==> src/rtl/economy_ctrl_pkg.sv <==
// Shared types and cost/income arithmetic for the game economy unit.
package econ_pkg;

   typedef enum logic [1:0] {
      ST_IDLE   = 2'd0,
      ST_RUN    = 2'd1,
      ST_FROZEN = 2'd2
   } econ_state_t;

   localparam logic [14:0] ARMY_COST [8] = '{
      15'd75, 15'd150, 15'd240, 15'd350, 15'd750, 15'd1500, 15'd2000, 15'd2400
   };

   function automatic logic [16:0] upgrade_cost(input logic [2:0] lvl);
      return 17'd100 * ({14'd0, lvl} + 17'd1);
   endfunction

   function automatic logic [16:0] purse_cap(input logic [2:0] lvl);
      return 17'd1000 + 17'd500 * {14'd0, lvl};
   endfunction

   function automatic logic [16:0] income(input logic [2:0] lvl);
      return {14'd0, lvl} + 17'd1;
   endfunction

endpackage

==> src/rtl/economy_ctrl_if.sv <==
// HUD/engine side signals of the economy unit, plus the FSM state for observation.
interface economy_ctrl_if;
   import econ_pkg::*;

   logic        frame_tick;
   logic        game_init;
   logic        game_over;
   logic [9:0]  click;
   logic        slot_free;
   logic [14:0] money;
   logic [2:0]  purse_level;
   logic        able_to_upgrade;
   logic [7:0]  tower_cnt;
   logic        deploy_valid;
   logic [2:0]  deploy_type;
   logic        fire_valid;
   econ_state_t state;

   // deploy_valid/fire_valid are single-cycle strobes with no ready; the
   // consumer must take them in the cycle they are high or lose them.
   modport master (
      output frame_tick, game_init, game_over, click, slot_free,
      input  money, purse_level, able_to_upgrade, tower_cnt,
             deploy_valid, deploy_type, fire_valid, state
   );

   modport slave (
      input  frame_tick, game_init, game_over, click, slot_free,
      output money, purse_level, able_to_upgrade, tower_cnt,
             deploy_valid, deploy_type, fire_valid, state
   );
endinterface

==> src/rtl/economy_ctrl_click_arbiter.sv <==
// Rising-edge detect on the ten HUD clicks; the lowest rising index wins.
module click_arbiter (
   input  logic       clk_25MHz,
   input  logic       rst,
   input  logic       clear,
   input  logic [9:0] click,
   output logic       hit,
   output logic [3:0] idx
);
   logic [9:0] click_q;
   logic [9:0] rise;

   always_ff @(posedge clk_25MHz) begin
      if (rst || clear) click_q <= '0;
      else              click_q <= click;
   end

   always_comb begin
      rise = click & ~click_q;
      hit  = |rise;
      idx  = 4'd0;
      // Scan downward so the lowest set index is the one left standing.
      for (int i = 9; i >= 0; i--) begin
         if (rise[i]) idx = 4'(i);
      end
   end
endmodule

==> src/rtl/economy_ctrl.sv <==
// Game economy: money, purse level and tower charge, with one accepted HUD action per cycle.
module economy_ctrl
   import econ_pkg::*;
#(
   parameter logic [14:0] START_MONEY = 15'd100,
   parameter logic [7:0]  TOWER_MAX   = 8'd150,
   parameter logic [2:0]  PURSE_MAX   = 3'd7
) (
   input logic            clk_25MHz,
   input logic            rst,
   economy_ctrl_if.slave  bus
);
   econ_state_t state;
   logic [14:0] money;
   logic [2:0]  level;
   logic [7:0]  tower;
   logic        dv, fv;
   logic [2:0]  dt;

   logic        hit;
   logic [3:0]  idx;
   logic        upg_ok, dep_ok, fire_ok;
   logic [2:0]  dep_type, new_level;
   logic [16:0] money17, spend, m, cap;
   logic [14:0] money_next;
   logic [7:0]  tower_next;

   click_arbiter u_arb (
      .clk_25MHz (clk_25MHz),
      .rst       (rst),
      .clear     (state == ST_IDLE),
      .click     (bus.click),
      .hit       (hit),
      .idx       (idx)
   );

   always_comb begin
      upg_ok   = 1'b0;
      dep_ok   = 1'b0;
      fire_ok  = 1'b0;
      spend    = '0;
      money17  = {2'b00, money};
      dep_type = 3'(idx - 4'd1);
      if (state == ST_RUN && hit) begin
         if (idx == 4'd0) begin
            if (level < PURSE_MAX && money17 >= upgrade_cost(level)) begin
               upg_ok = 1'b1;
               spend  = upgrade_cost(level);
            end
         end else if (idx <= 4'd8) begin
            if (bus.slot_free && money17 >= {2'b00, ARMY_COST[dep_type]}) begin
               dep_ok = 1'b1;
               spend  = {2'b00, ARMY_COST[dep_type]};
            end
         end else begin
            fire_ok = (tower == TOWER_MAX);
         end
      end
      // Income uses the level held before this cycle's upgrade; the cap uses the new one.
      m = money17 - spend;
      if (bus.frame_tick) m = m + income(level);
      new_level  = level + {2'b00, upg_ok};
      cap        = purse_cap(new_level);
      money_next = (m > cap) ? cap[14:0] : m[14:0];
      if (fire_ok)                                 tower_next = 8'd0;
      else if (bus.frame_tick && tower < TOWER_MAX) tower_next = tower + 8'd1;
      else                                         tower_next = tower;
   end

   always_ff @(posedge clk_25MHz) begin
      if (rst) begin
         state <= ST_IDLE;
         money <= '0;
         level <= '0;
         tower <= '0;
         dv    <= 1'b0;
         dt    <= '0;
         fv    <= 1'b0;
      end else begin
         dv <= 1'b0;
         dt <= '0;
         fv <= 1'b0;
         case (state)
            ST_IDLE: begin
               money <= '0;
               level <= '0;
               tower <= '0;
               if (bus.game_init) begin
                  state <= ST_RUN;
                  money <= START_MONEY;
               end
            end
            ST_RUN: begin
               if (bus.game_init) begin
                  money <= START_MONEY;
                  level <= '0;
                  tower <= '0;
               end else if (bus.game_over) begin
                  state <= ST_FROZEN;
               end else begin
                  money <= money_next;
                  level <= new_level;
                  tower <= tower_next;
                  dv    <= dep_ok;
                  dt    <= dep_ok ? dep_type : 3'd0;
                  fv    <= fire_ok;
               end
            end
            ST_FROZEN: begin
               if (bus.game_init) begin
                  state <= ST_IDLE;
                  money <= '0;
                  level <= '0;
                  tower <= '0;
               end
            end
            default: state <= ST_IDLE;
         endcase
      end
   end

   assign bus.money           = money;
   assign bus.purse_level     = level;
   assign bus.tower_cnt       = tower;
   assign bus.deploy_valid    = dv;
   assign bus.deploy_type     = dt;
   assign bus.fire_valid      = fv;
   assign bus.state           = state;
   assign bus.able_to_upgrade = (state != ST_IDLE) && (level < PURSE_MAX) &&
                                ({2'b00, money} >= upgrade_cost(level));
endmodule

==> src/flat_wrapper.sv <==
// flat-port wrapper written by rule: the top's interface ports become plain ports
module economy_ctrl_flat import econ_pkg::*;
#(
   parameter logic [14:0] START_MONEY = 15'd100,
   parameter logic [7:0]  TOWER_MAX   = 8'd150,
   parameter logic [2:0]  PURSE_MAX   = 3'd7
)
  (clk_25MHz, rst, bus_frame_tick, bus_game_init, bus_game_over, bus_click, bus_slot_free, bus_money, bus_purse_level, bus_able_to_upgrade, bus_tower_cnt, bus_deploy_valid, bus_deploy_type, bus_fire_valid, bus_state);
  economy_ctrl_if bus_i ();
  input logic clk_25MHz;
  input logic rst;
  input wire logic [$bits(bus_i.frame_tick)-1:0] bus_frame_tick;
  input wire logic [$bits(bus_i.game_init)-1:0] bus_game_init;
  input wire logic [$bits(bus_i.game_over)-1:0] bus_game_over;
  input wire logic [$bits(bus_i.click)-1:0] bus_click;
  input wire logic [$bits(bus_i.slot_free)-1:0] bus_slot_free;
  output wire logic [$bits(bus_i.money)-1:0] bus_money;
  output wire logic [$bits(bus_i.purse_level)-1:0] bus_purse_level;
  output wire logic [$bits(bus_i.able_to_upgrade)-1:0] bus_able_to_upgrade;
  output wire logic [$bits(bus_i.tower_cnt)-1:0] bus_tower_cnt;
  output wire logic [$bits(bus_i.deploy_valid)-1:0] bus_deploy_valid;
  output wire logic [$bits(bus_i.deploy_type)-1:0] bus_deploy_type;
  output wire logic [$bits(bus_i.fire_valid)-1:0] bus_fire_valid;
  output wire logic [$bits(bus_i.state)-1:0] bus_state;
  assign bus_i.frame_tick = bus_frame_tick;
  assign bus_i.game_init = bus_game_init;
  assign bus_i.game_over = bus_game_over;
  assign bus_i.click = bus_click;
  assign bus_i.slot_free = bus_slot_free;
  assign bus_money = bus_i.money;
  assign bus_purse_level = bus_i.purse_level;
  assign bus_able_to_upgrade = bus_i.able_to_upgrade;
  assign bus_tower_cnt = bus_i.tower_cnt;
  assign bus_deploy_valid = bus_i.deploy_valid;
  assign bus_deploy_type = bus_i.deploy_type;
  assign bus_fire_valid = bus_i.fire_valid;
  assign bus_state = bus_i.state;
  economy_ctrl #(.START_MONEY(START_MONEY), .TOWER_MAX(TOWER_MAX), .PURSE_MAX(PURSE_MAX)) u_core (.clk_25MHz(clk_25MHz), .rst(rst), .bus(bus_i));
endmodule
==> config.mk <==
export PLATFORM = ihp-sg13g2
export DESIGN_NAME = economy_ctrl_flat
export DESIGN_NICKNAME = d
export VERILOG_FILES = /design/src/rtl/economy_ctrl_pkg.sv /design/src/rtl/economy_ctrl_if.sv /design/src/rtl/economy_ctrl_click_arbiter.sv /design/src/rtl/economy_ctrl.sv /design/src/flat_wrapper.sv
export SDC_FILE = /design/constraint.sdc
export NUM_CORES = 1
export LEC_CHECK = 0
export BUFFER_PORTS_ARGS = -buffer_cell sg13g2_buf_4
export CAP_MARGIN = 25
export CORE_MARGIN = 20
export CORE_UTILIZATION = 55
export DETAILED_ROUTE_END_ITERATION = 8
export PLACE_DENSITY_LB_ADDON = 0.12
export SYNTH_ARGS = -nofsm -noshare
export SYNTH_HDL_FRONTEND = slang
export SYNTH_SLANG_ARGS = --single-unit
export TNS_END_PERCENT = 30
==> constraint.sdc <==
create_clock -name clk_25MHz -period 5.4 [get_ports clk_25MHz]
set_clock_uncertainty 0.05 [all_clocks]
set_input_delay 0.81 -clock clk_25MHz [delete_from_list [all_inputs] [get_ports clk_25MHz]]
set_output_delay 0.81 -clock clk_25MHz [all_outputs]
set_load 0.02 [all_outputs]
Yosys cells after proc, flatten, opt, wreduce, memory -nomap -nowiden --
Memory sizes are Yosys's and may differ from the RTL's. Cells that the tools add are included.
Storage, ports and cells: input port bits 16, word-level logic and storage cells 105, memories kept 1, register bits after elaboration 43, output and inout port bits 34, bits in read-only memories 120
Cells by class: bitwise logic cells 5, multiplexer cells 49, add/subtract/negate cells 7, $mul 2, reductions and logical operators 17, magnitude comparators 7, equal/unequal tests 9
Memory list:
- (no name shown) | depth 8, width 15, rd ports 1, clocked after memory_dff 0, write ports 0, line economy_ctrl.sv:51 | if (bus.slot_free && money17 >= {2'b00, ARMY_COST[dep_type]}) begin
Operator list (number):
- 2-to-1 mux 15 bit | 7
- 2-to-1 mux 17 bit | 5
- one-hot mux 15 bit (3 select lines) | 1
- 2-to-1 mux 4 bit | 10
- 2-to-1 mux 8 bit | 5
- one-hot mux 8 bit (3 select lines) | 1
- adder 17 bit | 1
- greater-or-equal comparator 15 x 17 -> 1 bit | 1
- greater-than comparator 17 bit | 1
- multiplier 5 x 17 -> 15 bit (first input constant) | 1
- subtractor 15 x 17 -> 17 bit | 1
- greater-or-equal comparator 15 bit | 1
- adder 10 x 12 -> 13 bit (first input constant) | 1
- bitwise AND 10 bit | 1
- multiplier 7 x 3 -> 10 bit (first input constant) | 1
- 2-to-1 mux 1 bit | 10
- inverter 10 bit | 1
- OR reduction 10 bit | 1
- 2-to-1 mux 3 bit | 3
- one-hot mux 3 bit (3 select lines) | 1
- adder 8 x 1 -> 8 bit (second input constant) | 1
- equality test 8 bit (second input constant) | 1
- < comparator 8 bit (second input constant) | 1
- 2-to-1 mux 2 bit | 4
- other kinds (25) | 35

Depth between registers and ports, before layout --
Gate-level depths: netlist of run 1.
word-level depth 31, depth in mapped cells 32, mapped depth without buffers 22

Hierarchy --
From an unflattened synthesis of run 1, not the netlist that was laid out.
Unflattened totals: cell total of the unflattened synthesis 722, area, all modules 9026.2 sq um
By module, submodules not included:
- economy_ctrl | sequential area each 1518.7 sq um, times used 1, area an instance 8124.4 sq um, cells an instance 669
- click_arbiter | sequential area each 489.9 sq um, times used 1, area an instance 901.8 sq um, cells an instance 53

Worst setup path after synthesis of run 1 --
OpenSTA, ideal clock, no wires.
path type input-to-reg, start point input bus_click[0], end point register u_core.money[5] (netlist: u_core.bus.money[5]), buffers on the path 7, setup time 0.119 ns, stages on the path 29, arrival time 4.434 ns, required time 5.231 ns, path slack 0.797 ns, path through nor2b_1 -> buf_8 -> nor4_2 -> nand2_2 -> xnor2_1 -> o21ai_1 -> nand4_1 -> nor4_2 -> a221oi_1 -> nor4_2 -> and2_2 -> or3_1 -> buf_2 -> and3_2 -> and4_1 -> buf_8 -> and2_1 -> buf_8 -> and2_1 -> buf_8 -> mux2_2 -> a221oi_1 -> nor3_1 -> a221oi_1 -> a21o_2 -> buf_8 -> buf_16 -> mux2_1 -> nor2_2
On the way: cells in the longest elaborated chain, start to end 21, elaborated cells on any way between the ends 30, classes of those cells 5 x add/sub; 1 x mul; 3 x order compare; 14 x mux; 2 x bitwise; 4 x reduce/logical; 1 x memory
RTL lines:
- start, declared | line flat_wrapper.sv:15 | input wire logic [$bits(bus_i.click)-1:0] bus_click;
- bitwise AND 10 bit * | line economy_ctrl_click_arbiter.sv:19 | rise = click & ~click_q;
- 2-to-1 mux 4 bit | line economy_ctrl_click_arbiter.sv:24 | if (rise[i]) idx = 4'(i);
- subtractor 3 x 1 -> 3 bit | line economy_ctrl.sv:43 | dep_type = 3'(idx - 4'd1);
- inverter 3 -> 4 bit (implied by the code) | line economy_ctrl.sv:51, economy_ctrl.sv:53
- memory read (8 x 15 bit)
- 2-to-1 mux 15 bit (implied by the code) | line economy_ctrl.sv:53 | spend = {2'b00, ARMY_COST[dep_type]};
- 2-to-1 mux 15 bit (implied by the code) | line economy_ctrl.sv:51
- greater-or-equal comparator 15 bit | line economy_ctrl.sv:51
- (+5 left out)
- subtractor 15 x 17 -> 17 bit | line economy_ctrl.sv:60 | m = money17 - spend;
- adder 17 bit | line economy_ctrl.sv:61 | if (bus.frame_tick) m = m + income(level);
- 2-to-1 mux 17 bit | line economy_ctrl.sv:61
- greater-than comparator 17 bit | line economy_ctrl.sv:64 | money_next = (m > cap) ? cap[14:0] : m[14:0];
- 2-to-1 mux 15 bit * | line economy_ctrl.sv:64
- 2-to-1 mux 15 bit * | line economy_ctrl.sv:98 | end else if (bus.game_over) begin
- 2-to-1 mux 15 bit * | line economy_ctrl.sv:94 | if (bus.game_init) begin
- one-hot mux 15 bit (3 select lines) * | line economy_ctrl.sv:83 | case (state)
- end signal, assigned | line economy_ctrl.sv:101 | money <= money_next;
- end, declared | line economy_ctrl.sv:14 | logic [14:0] money;
Mark *: on every way between the ends. The rest lies on a longest branch, timed or not. The select of a mux whose other input is x is not followed. A chain may end at the register's enable or synchronous reset.

Worst setup path after layout of run 1 --
start point input bus_click[0], end point register u_core.money[2] (netlist: u_core.bus.money[2])
Same word-level chain as after synthesis.

==> out/metrics.yaml, run 1 <==
run_status:
  outcome: "complete, no violations"
floorplan:
  die_w_um: 171.3
  well_tap_count: 0
  die_area_um2: 29330
  pin_count: 50
  rows: 34
  core_um2: 16840
  start_util: 0.5626
  dieHeight_um: 171.3
detailed_routing:
  drt-vias-per-instance: 6.795
  wl_metal4_mm: 2.061
  wire_per_inst_um: 25.58
  drt_iter0_markers: 441
  firstDrtPassIters: 5
  wl_metal2_mm: 10.74
  wl_mm: 22.87
  vias: 6075
  dr_wl_metal3_mm: 10.02
  ant_nets: 0
  drc_errors: 0
synth:
  synth.avg_cell_area_um2: 11.71
  yosys-top-cells-area: "dfrbpq_1 (21%), o21ai_1 (7.2%), a21oi_1 (6.4%)"
  synth_cell_type_count: 42
  syn-cell-area_um2: 9475
  ys_seq_area_frac: 0.2120
  ys_seq_elements: 41
  syn-instance-count: 809
  synth_area_leader_cell: "dfrbpq_1"
  synth_ff_type: "dfrbpq_1"
  yosys_warnings: 1
  synth_top_area_share: 0.2120
clock_network:
  clk_pin_slew_worst_paths_ns: 0.05
  cts_resized: 0
  postCtsSetupBuffers: 0
  cts-root-buf: "buf_4"
  h-tree-depth: 3
  cts.sinks: 41
  numCtsBuffers: 9
  cts_tree: "built"
  ctsHoldBuffers: 0
  clk_latency_ns: 0.25
  clockBufferDepth: 2
sta:
  fin_tns_setup_ns: 0
  finalCritPeriodShare: 0.9304
  post-route-min-period_ns: 5.024
  setup_viol: 0
  timing.fmax_mhz: 199.0
  finalHoldViolCount: 0
  drv_fanout: 0
  slew_headroom: 0.8446
  grt_setup_unrepaired: "no"
  worst_pin_slew_ns: 0.3896
  slew_violations: 0
  whs_ns: 0.2978
grt:
  grt_overflow: 0
  antenna_found_initial: 0
  grt_pass1_wl_mm: 36.37
  grt_usage: 0.1068
  grt_pass1_vias: 5664
  grt_max_degree: 9
cells_and_area:
  drive_gt1_frac: 0.08166
  finalInstanceArea_um2: 10330
  n_antenna_cell: 0
  fin_nets: 905
  syn2layout_area_growth_pct: 9.039
power_and_ir_drop:
  clkPwrFrac: 0.229
  combPwrFrac: 0.163
  peakVddDrop_uv: 2198
  internal-power_mw: 0.5212
  seqPwrFrac: 0.609
  power_switching_mw: 0.1664
  p_leak_nw: 447.9
  p_per_area_nw_per_um2: 66.60
  swShare: 0.2419
placed_design:
  place_area_um2: 10140
  dp_hpwl_mm: 18.42
  routabilityCongestion: 0.5426
  portBuffers: 47
setup_path:
  critPathArrivalTime_ns: 5.09
  cp_common_cell: "a221oi_1"
  path_max_fanout: 8
  worstSetupPathType: "in -> reg"
  crit_path_top_delay_cell: "a221oi_1"
  endpoint_kind: "flop"
  slowest_delay_ns: 0.30
  cp.required_ns: 5.47
  start_kind: "primary input"
flow_run:
  maxCapViolations: 0
min_path:
  min_path_type: "reg -> reg"
## cells in the mapped netlist (13+ instances only)
cell type,n
nor4_1,13
nor2_1,79
xnor2_1,33
a21o_1,16
and2_1,37
a221oi_1,27
o21ai_1,75
or2_1,17
nor3_1,38
nor2b_1,18
a22oi_1,25
nand2_1,76
buf_1,60
nand2b_1,27
nand3_1,32
inv_1,35
a21oi_1,67
dfrbpq_1,41
mux2_1,14
## stage by stage
stage / setup slack [ns] / utilization / instances / power [mW]
6_report: 0.3759 / 0.6134 / 894 / 0.6880
5_1_grt: 0.004998 / 0.6134 / 894 / 0.7165
4_1_cts: 0.3766 / 0.6120 / 892 / 0.6886
3_5_place_dp: 0.1357 / 0.6020 / 876 / 0.5335
3_3_place_gp: 0.3865 / 0.6020 / 876 / 0.5311
2_1_floorplan: 0.7974 / - / 850 / 0.5039
## per-layer routing
metal	share of wire	global-route usage	vias up
Metal2	0.47	0.2714	2737
Metal5	0.0025	0	-
Metal4	0.090	0.006136	13
Metal3	0.44	0.1630	349
Metal1	-	-	2976
## path summary, 6_finish.rpt
path	startpoint	end	slack [ns]	cells past startpoint
worst max-delay path	bus_click[0]	u_core.bus.money[2]	0.38	25
worst min-delay path	u_core.bus.tower_cnt[7]	u_core.bus.tower_cnt[7]	0.30	2
worst max register to register	u_core.bus.purse_level[2]	u_core.bus.money[2]	0.70	25
worst min register to register	u_core.bus.tower_cnt[7]	u_core.bus.tower_cnt[7]	0.30	2
## cells in the final DEF, fill, tap and decap left out, types with 37 or more instances in the layout
master	count
nor3_1	38
nand2_1	76
dfrbpq_1	41
nor2_1	79
inv_1	42
and2_1	37
tiehi	41
a21oi_1	67
o21ai_1	75
buf_1	52
buf_4	57
## critical path, delay by kind of cell
kind	cells	cell delay (ns)
compound gates	11	1.80
simple gates	10	1.84
mux	1	0.20
buf+inv	3	0.43
## power by group through the flow
| stage | Clock [mW] | Sequential [mW] | Combinational [mW] |
|---|---|---|---|
| 6_report | 0.157 | 0.419 | 0.112 |
| 5_1_grt | 0.175 | 0.419 | 0.123 |
| 2_1_floorplan | 0 | 0.424 | 0.0795 |
| 3_3_place_gp | 0 | 0.425 | 0.106 |
| 4_1_cts | 0.161 | 0.419 | 0.109 |
| 3_5_place_dp | 0 | 0.425 | 0.108 |
## sequential cells by signal, summed over array words and instances, names as in the netlist
name,flops
u_core.bus.tower_cnt,8
u_core.bus.money,13
u_core.bus.deploy_type,3
u_core.bus.purse_level,3
u_core.bus.fire_valid,1
u_core.bus.deploy_valid,1
u_core.u_arb.click_q,10
u_core.bus.state,2
## cell families (layout without fill, tap and decap cells)
logic type                count (synthesis)  count (layout)  synth area share
and+or+nand+nor                         391             391            0.3725
AOI/OAI and AO/OA                       212             212            0.2305
buffers and inverters                   108             152           0.09327
DFF                                      41              41            0.2120
xor gates and xnor gates                 40              40           0.06129
muxes                                    15              15           0.02892
other                                     2              43          0.001532
## cell type report
class	count	area, um2
clock inverter	7	38.10
sequential	41	2009
tie	43	312.1
inverter	35	190.5
clock buffer	9	130.6
multi-input combinational	658	6568
fill	967	6510
timing repair buffer	101	1083
No activity file was read; power rests on OpenSTA's default activity.
==> inputs of run 2 (changes only) <==
--- a/config.mk
+++ b/config.mk
@@ -9,8 +9,10 @@
 export CAP_MARGIN = 25
 export CORE_MARGIN = 20
 export CORE_UTILIZATION = 55
+export CTS_CLUSTER_SIZE = 7
 export DETAILED_ROUTE_END_ITERATION = 8
 export PLACE_DENSITY_LB_ADDON = 0.12
+export SETUP_SLACK_MARGIN = 0.4
 export SYNTH_ARGS = -nofsm -noshare
 export SYNTH_HDL_FRONTEND = slang
 export SYNTH_SLANG_ARGS = --single-unit
==> out/metrics.yaml, run 2 (synthesized netlist as in run 1, its figures left out) <==
grt:
  grt_overflow: 0  # unchanged
  gr-usage-metal2: 0.2722  # +0.0007867
  grt_max_degree: 9  # unchanged
  metal3_usage: 0.1632  # about the same
  top_usage_layer: "Metal2"
  grt_pass1_wl_mm: 36.43  # +0.18%
  grt_pass1_vias: 5673  # +0.16%
  antenna_found_initial: 0  # unchanged
  metal4_usage: 0.006136  # unchanged
  grt_usage: 0.1070  # +0.0002056
floorplan:
  rows: 34  # unchanged
  die_w_um: 171.3  # unchanged
  pin_count: 50  # unchanged
  core_um2: 16840  # unchanged
  dieHeight_um: 171.3  # unchanged
  well_tap_count: 0  # unchanged
  start_util: 0.5626  # unchanged
  die_area_um2: 29330  # unchanged
power_and_ir_drop:
  seqPwrFrac: 0.605  # -0.004
  internal-power_mw: 0.5234  # +0.43%
  total_power_mw: 0.6919  # +0.55%
  p_leak_nw: 439.0  # -2.0%
  swShare: 0.2428  # +0.0009395
  power_switching_mw: 0.1680  # +0.94%
  p_per_area_nw_per_um2: 66.02  # -0.87%
  peakVddDrop_uv: 2302  # +4.7%
  clkPwrFrac: 0.228  # about the same
  combPwrFrac: 0.167  # +0.004
sta:
  slew_violations: 0  # unchanged
  slew_headroom: 0.8504  # +0.005775
  post-route-min-period_ns: 4.781  # -0.2429 ns
  grt_setup_unrepaired: "no"
  finalCritPeriodShare: 0.8854  # -0.04498
  worst_pin_slew_ns: 0.3751  # -0.01448 ns
  fin_tns_setup_ns: 0  # unchanged
  whs_ns: 0.2980  # +0.0001450 ns
  timing.fmax_mhz: 209.2  # +5.1%
  drv_fanout: 0  # unchanged
  setup_ws_ns: 0.6188  # +0.2429 ns
  setup_viol: 0  # unchanged
  finalHoldViolCount: 0  # unchanged
cells_and_area:
  postLayoutCoreUtil: 0.6223  # +0.008835
  drive_gt1_frac: 0.09560  # +0.01395
  fin_nets: 921  # +1.8%
  n_antenna_cell: 0  # unchanged
  fill_cells: 966  # -0.10%
  regMostFlops: "u_core.bus.money"
  final_cell_mix: "nor2_1 (78), nand2_1 (76), o21ai_1 (75), a21oi_1 (67), buf_4 (58)"
  largest_reg_flops: 13  # unchanged
  fin_cells: 910  # +1.8%
  syn2layout_area_growth_pct: 10.61
  finalInstanceArea_um2: 10480  # +1.4%
  layout_commonest_cell: "nor2_1"
detailed_routing:
  drc_errors: 0  # unchanged
  wire_per_inst_um: 25.48  # -0.38%
  ant_nets: 0  # unchanged
  vias: 6143  # +1.1%
  drt-vias-per-instance: 6.751  # -0.66%
  drt_iter0_markers: 443  # +0.45%
  wl_mm: 23.19  # +1.4%
  firstDrtPassIters: 5  # unchanged
setup_path:
  worstSetupPathType: "in -> reg"
  path_max_fanout: 8  # unchanged
  cp.required_ns: 5.46  # about the same
  start_kind: "primary input"
  critPathArrivalTime_ns: 4.84  # -0.25 ns
  critPathLaunch: "bus_click[0]"
  r2r_start: "u_core.bus.purse_level[2]"
  endpoint_kind: "flop"
clock_network:
  cts-root-buf: "buf_4"
  h-tree-depth: 3  # unchanged
  cts_tree: "built"
  clockBufferDepth: 2  # unchanged
  cts.sinks: 41  # unchanged
  numCtsBuffers: 9  # unchanged
  ctsHoldBuffers: 0  # unchanged
  clk_pin_slew_worst_paths_ns: 0.05  # about the same
  clk_latency_ns: 0.25  # about the same
placed_design:
  place_area_um2: 10140  # unchanged
  dp_hpwl_mm: 18.42  # unchanged
  routabilityCongestion: 0.5426  # unchanged
  pre_cts_ws_ns: 0.1357  # unchanged
  dp_cells: 876  # unchanged
  portBuffers: 47  # unchanged
min_path:
  min_path_type: "reg -> reg"
  min_from: "u_core.bus.tower_cnt[7]"
flow_run:
  maxCapViolations: 0  # unchanged
run_status:
  outcome: "complete, no violations"
-- run 2: cell count changes in the layout (fill, tap and decap cells not counted) --
cell | before | now
a21o_1 | 16 | 15
a21o_2 | 1 | 2
and2_1 | 37 | 36
and2_2 | 1 | 2
buf_1 | 52 | 57
buf_2 | 1 | 11
buf_4 | 57 | 58
nor2_1 | 79 | 78
nor2_2 | 1 | 2
-- run 2: timing repair --
item	in CTS	in global routing
pin swaps	1	13
setup buffers	2	16
gates resized for setup	0	6
endpoints found under the setup margin	2	12
-- run 2: layer usage --
metal,share of wire,wire length [um],vias up
Metal3,0.43,10030,351
Metal4,0.091,2119,16
Metal5,0.0041,96,-
Metal1,-,-,3002
Metal2,0.47,10940,2774
-- run 2: path summary, 6_finish.rpt --
check | endpoint | slack (ns) | depth (start not counted)
hold reg to reg | u_core.bus.tower_cnt[7] | 0.30 | 2
hold / removal | u_core.bus.tower_cnt[7] | 0.30 | 2
setup reg to reg | u_core.bus.money[0] | 0.91 | 27
setup / recovery | u_core.bus.money[0] | 0.62 | 28
-- run 2: worst max-delay path: stages --
cell and delay [ns]:
buf_4 0.06, nand2b_1 0.09, nand4_1 0.21, or4_1 0.33, or2_1 0.13, o21ai_1 0.06, nand4_1 0.14, buf_4 0.12
nor3_2 0.12, a21o_1 0.20, buf_1 0.17, nand3_1 0.17, nand2_1 0.10, a21o_1 0.13, a21o_2 0.17, and4_1 0.21
and2_1 0.12, buf_1 0.17, a21oi_1 0.11, o21ai_1 0.19, a221oi_1 0.14, nor3_1 0.16, a221oi_1 0.11, a21o_2 0.23
buf_2 0.15, buf_1 0.11, o21ai_1 0.05, o21ai_1 0.07
-- run 2: final cells by class --
type	count	area (um2)	share of cell area
clock buffer	9	130.6	0.01247
inverter	35	190.5	0.01818
tie	43	312.1	0.02978
timing repair buffer	117	1225	0.1169
multi-input combinational	658	6575	0.6274
sequential	41	2009	0.1917
clock inverter	7	38.10	0.003636
-- run 2: power by group through the flow --
stage / clock (mW) / sequential, mW / combinational, mW
floorplan: 0 / 0.424 / 0.0795
global placement: 0 / 0.425 / 0.106
detailed placement: 0 / 0.425 / 0.108
CTS: 0.161 / 0.419 / 0.110
global route: 0.175 / 0.419 / 0.127
finish: 0.158 / 0.419 / 0.115
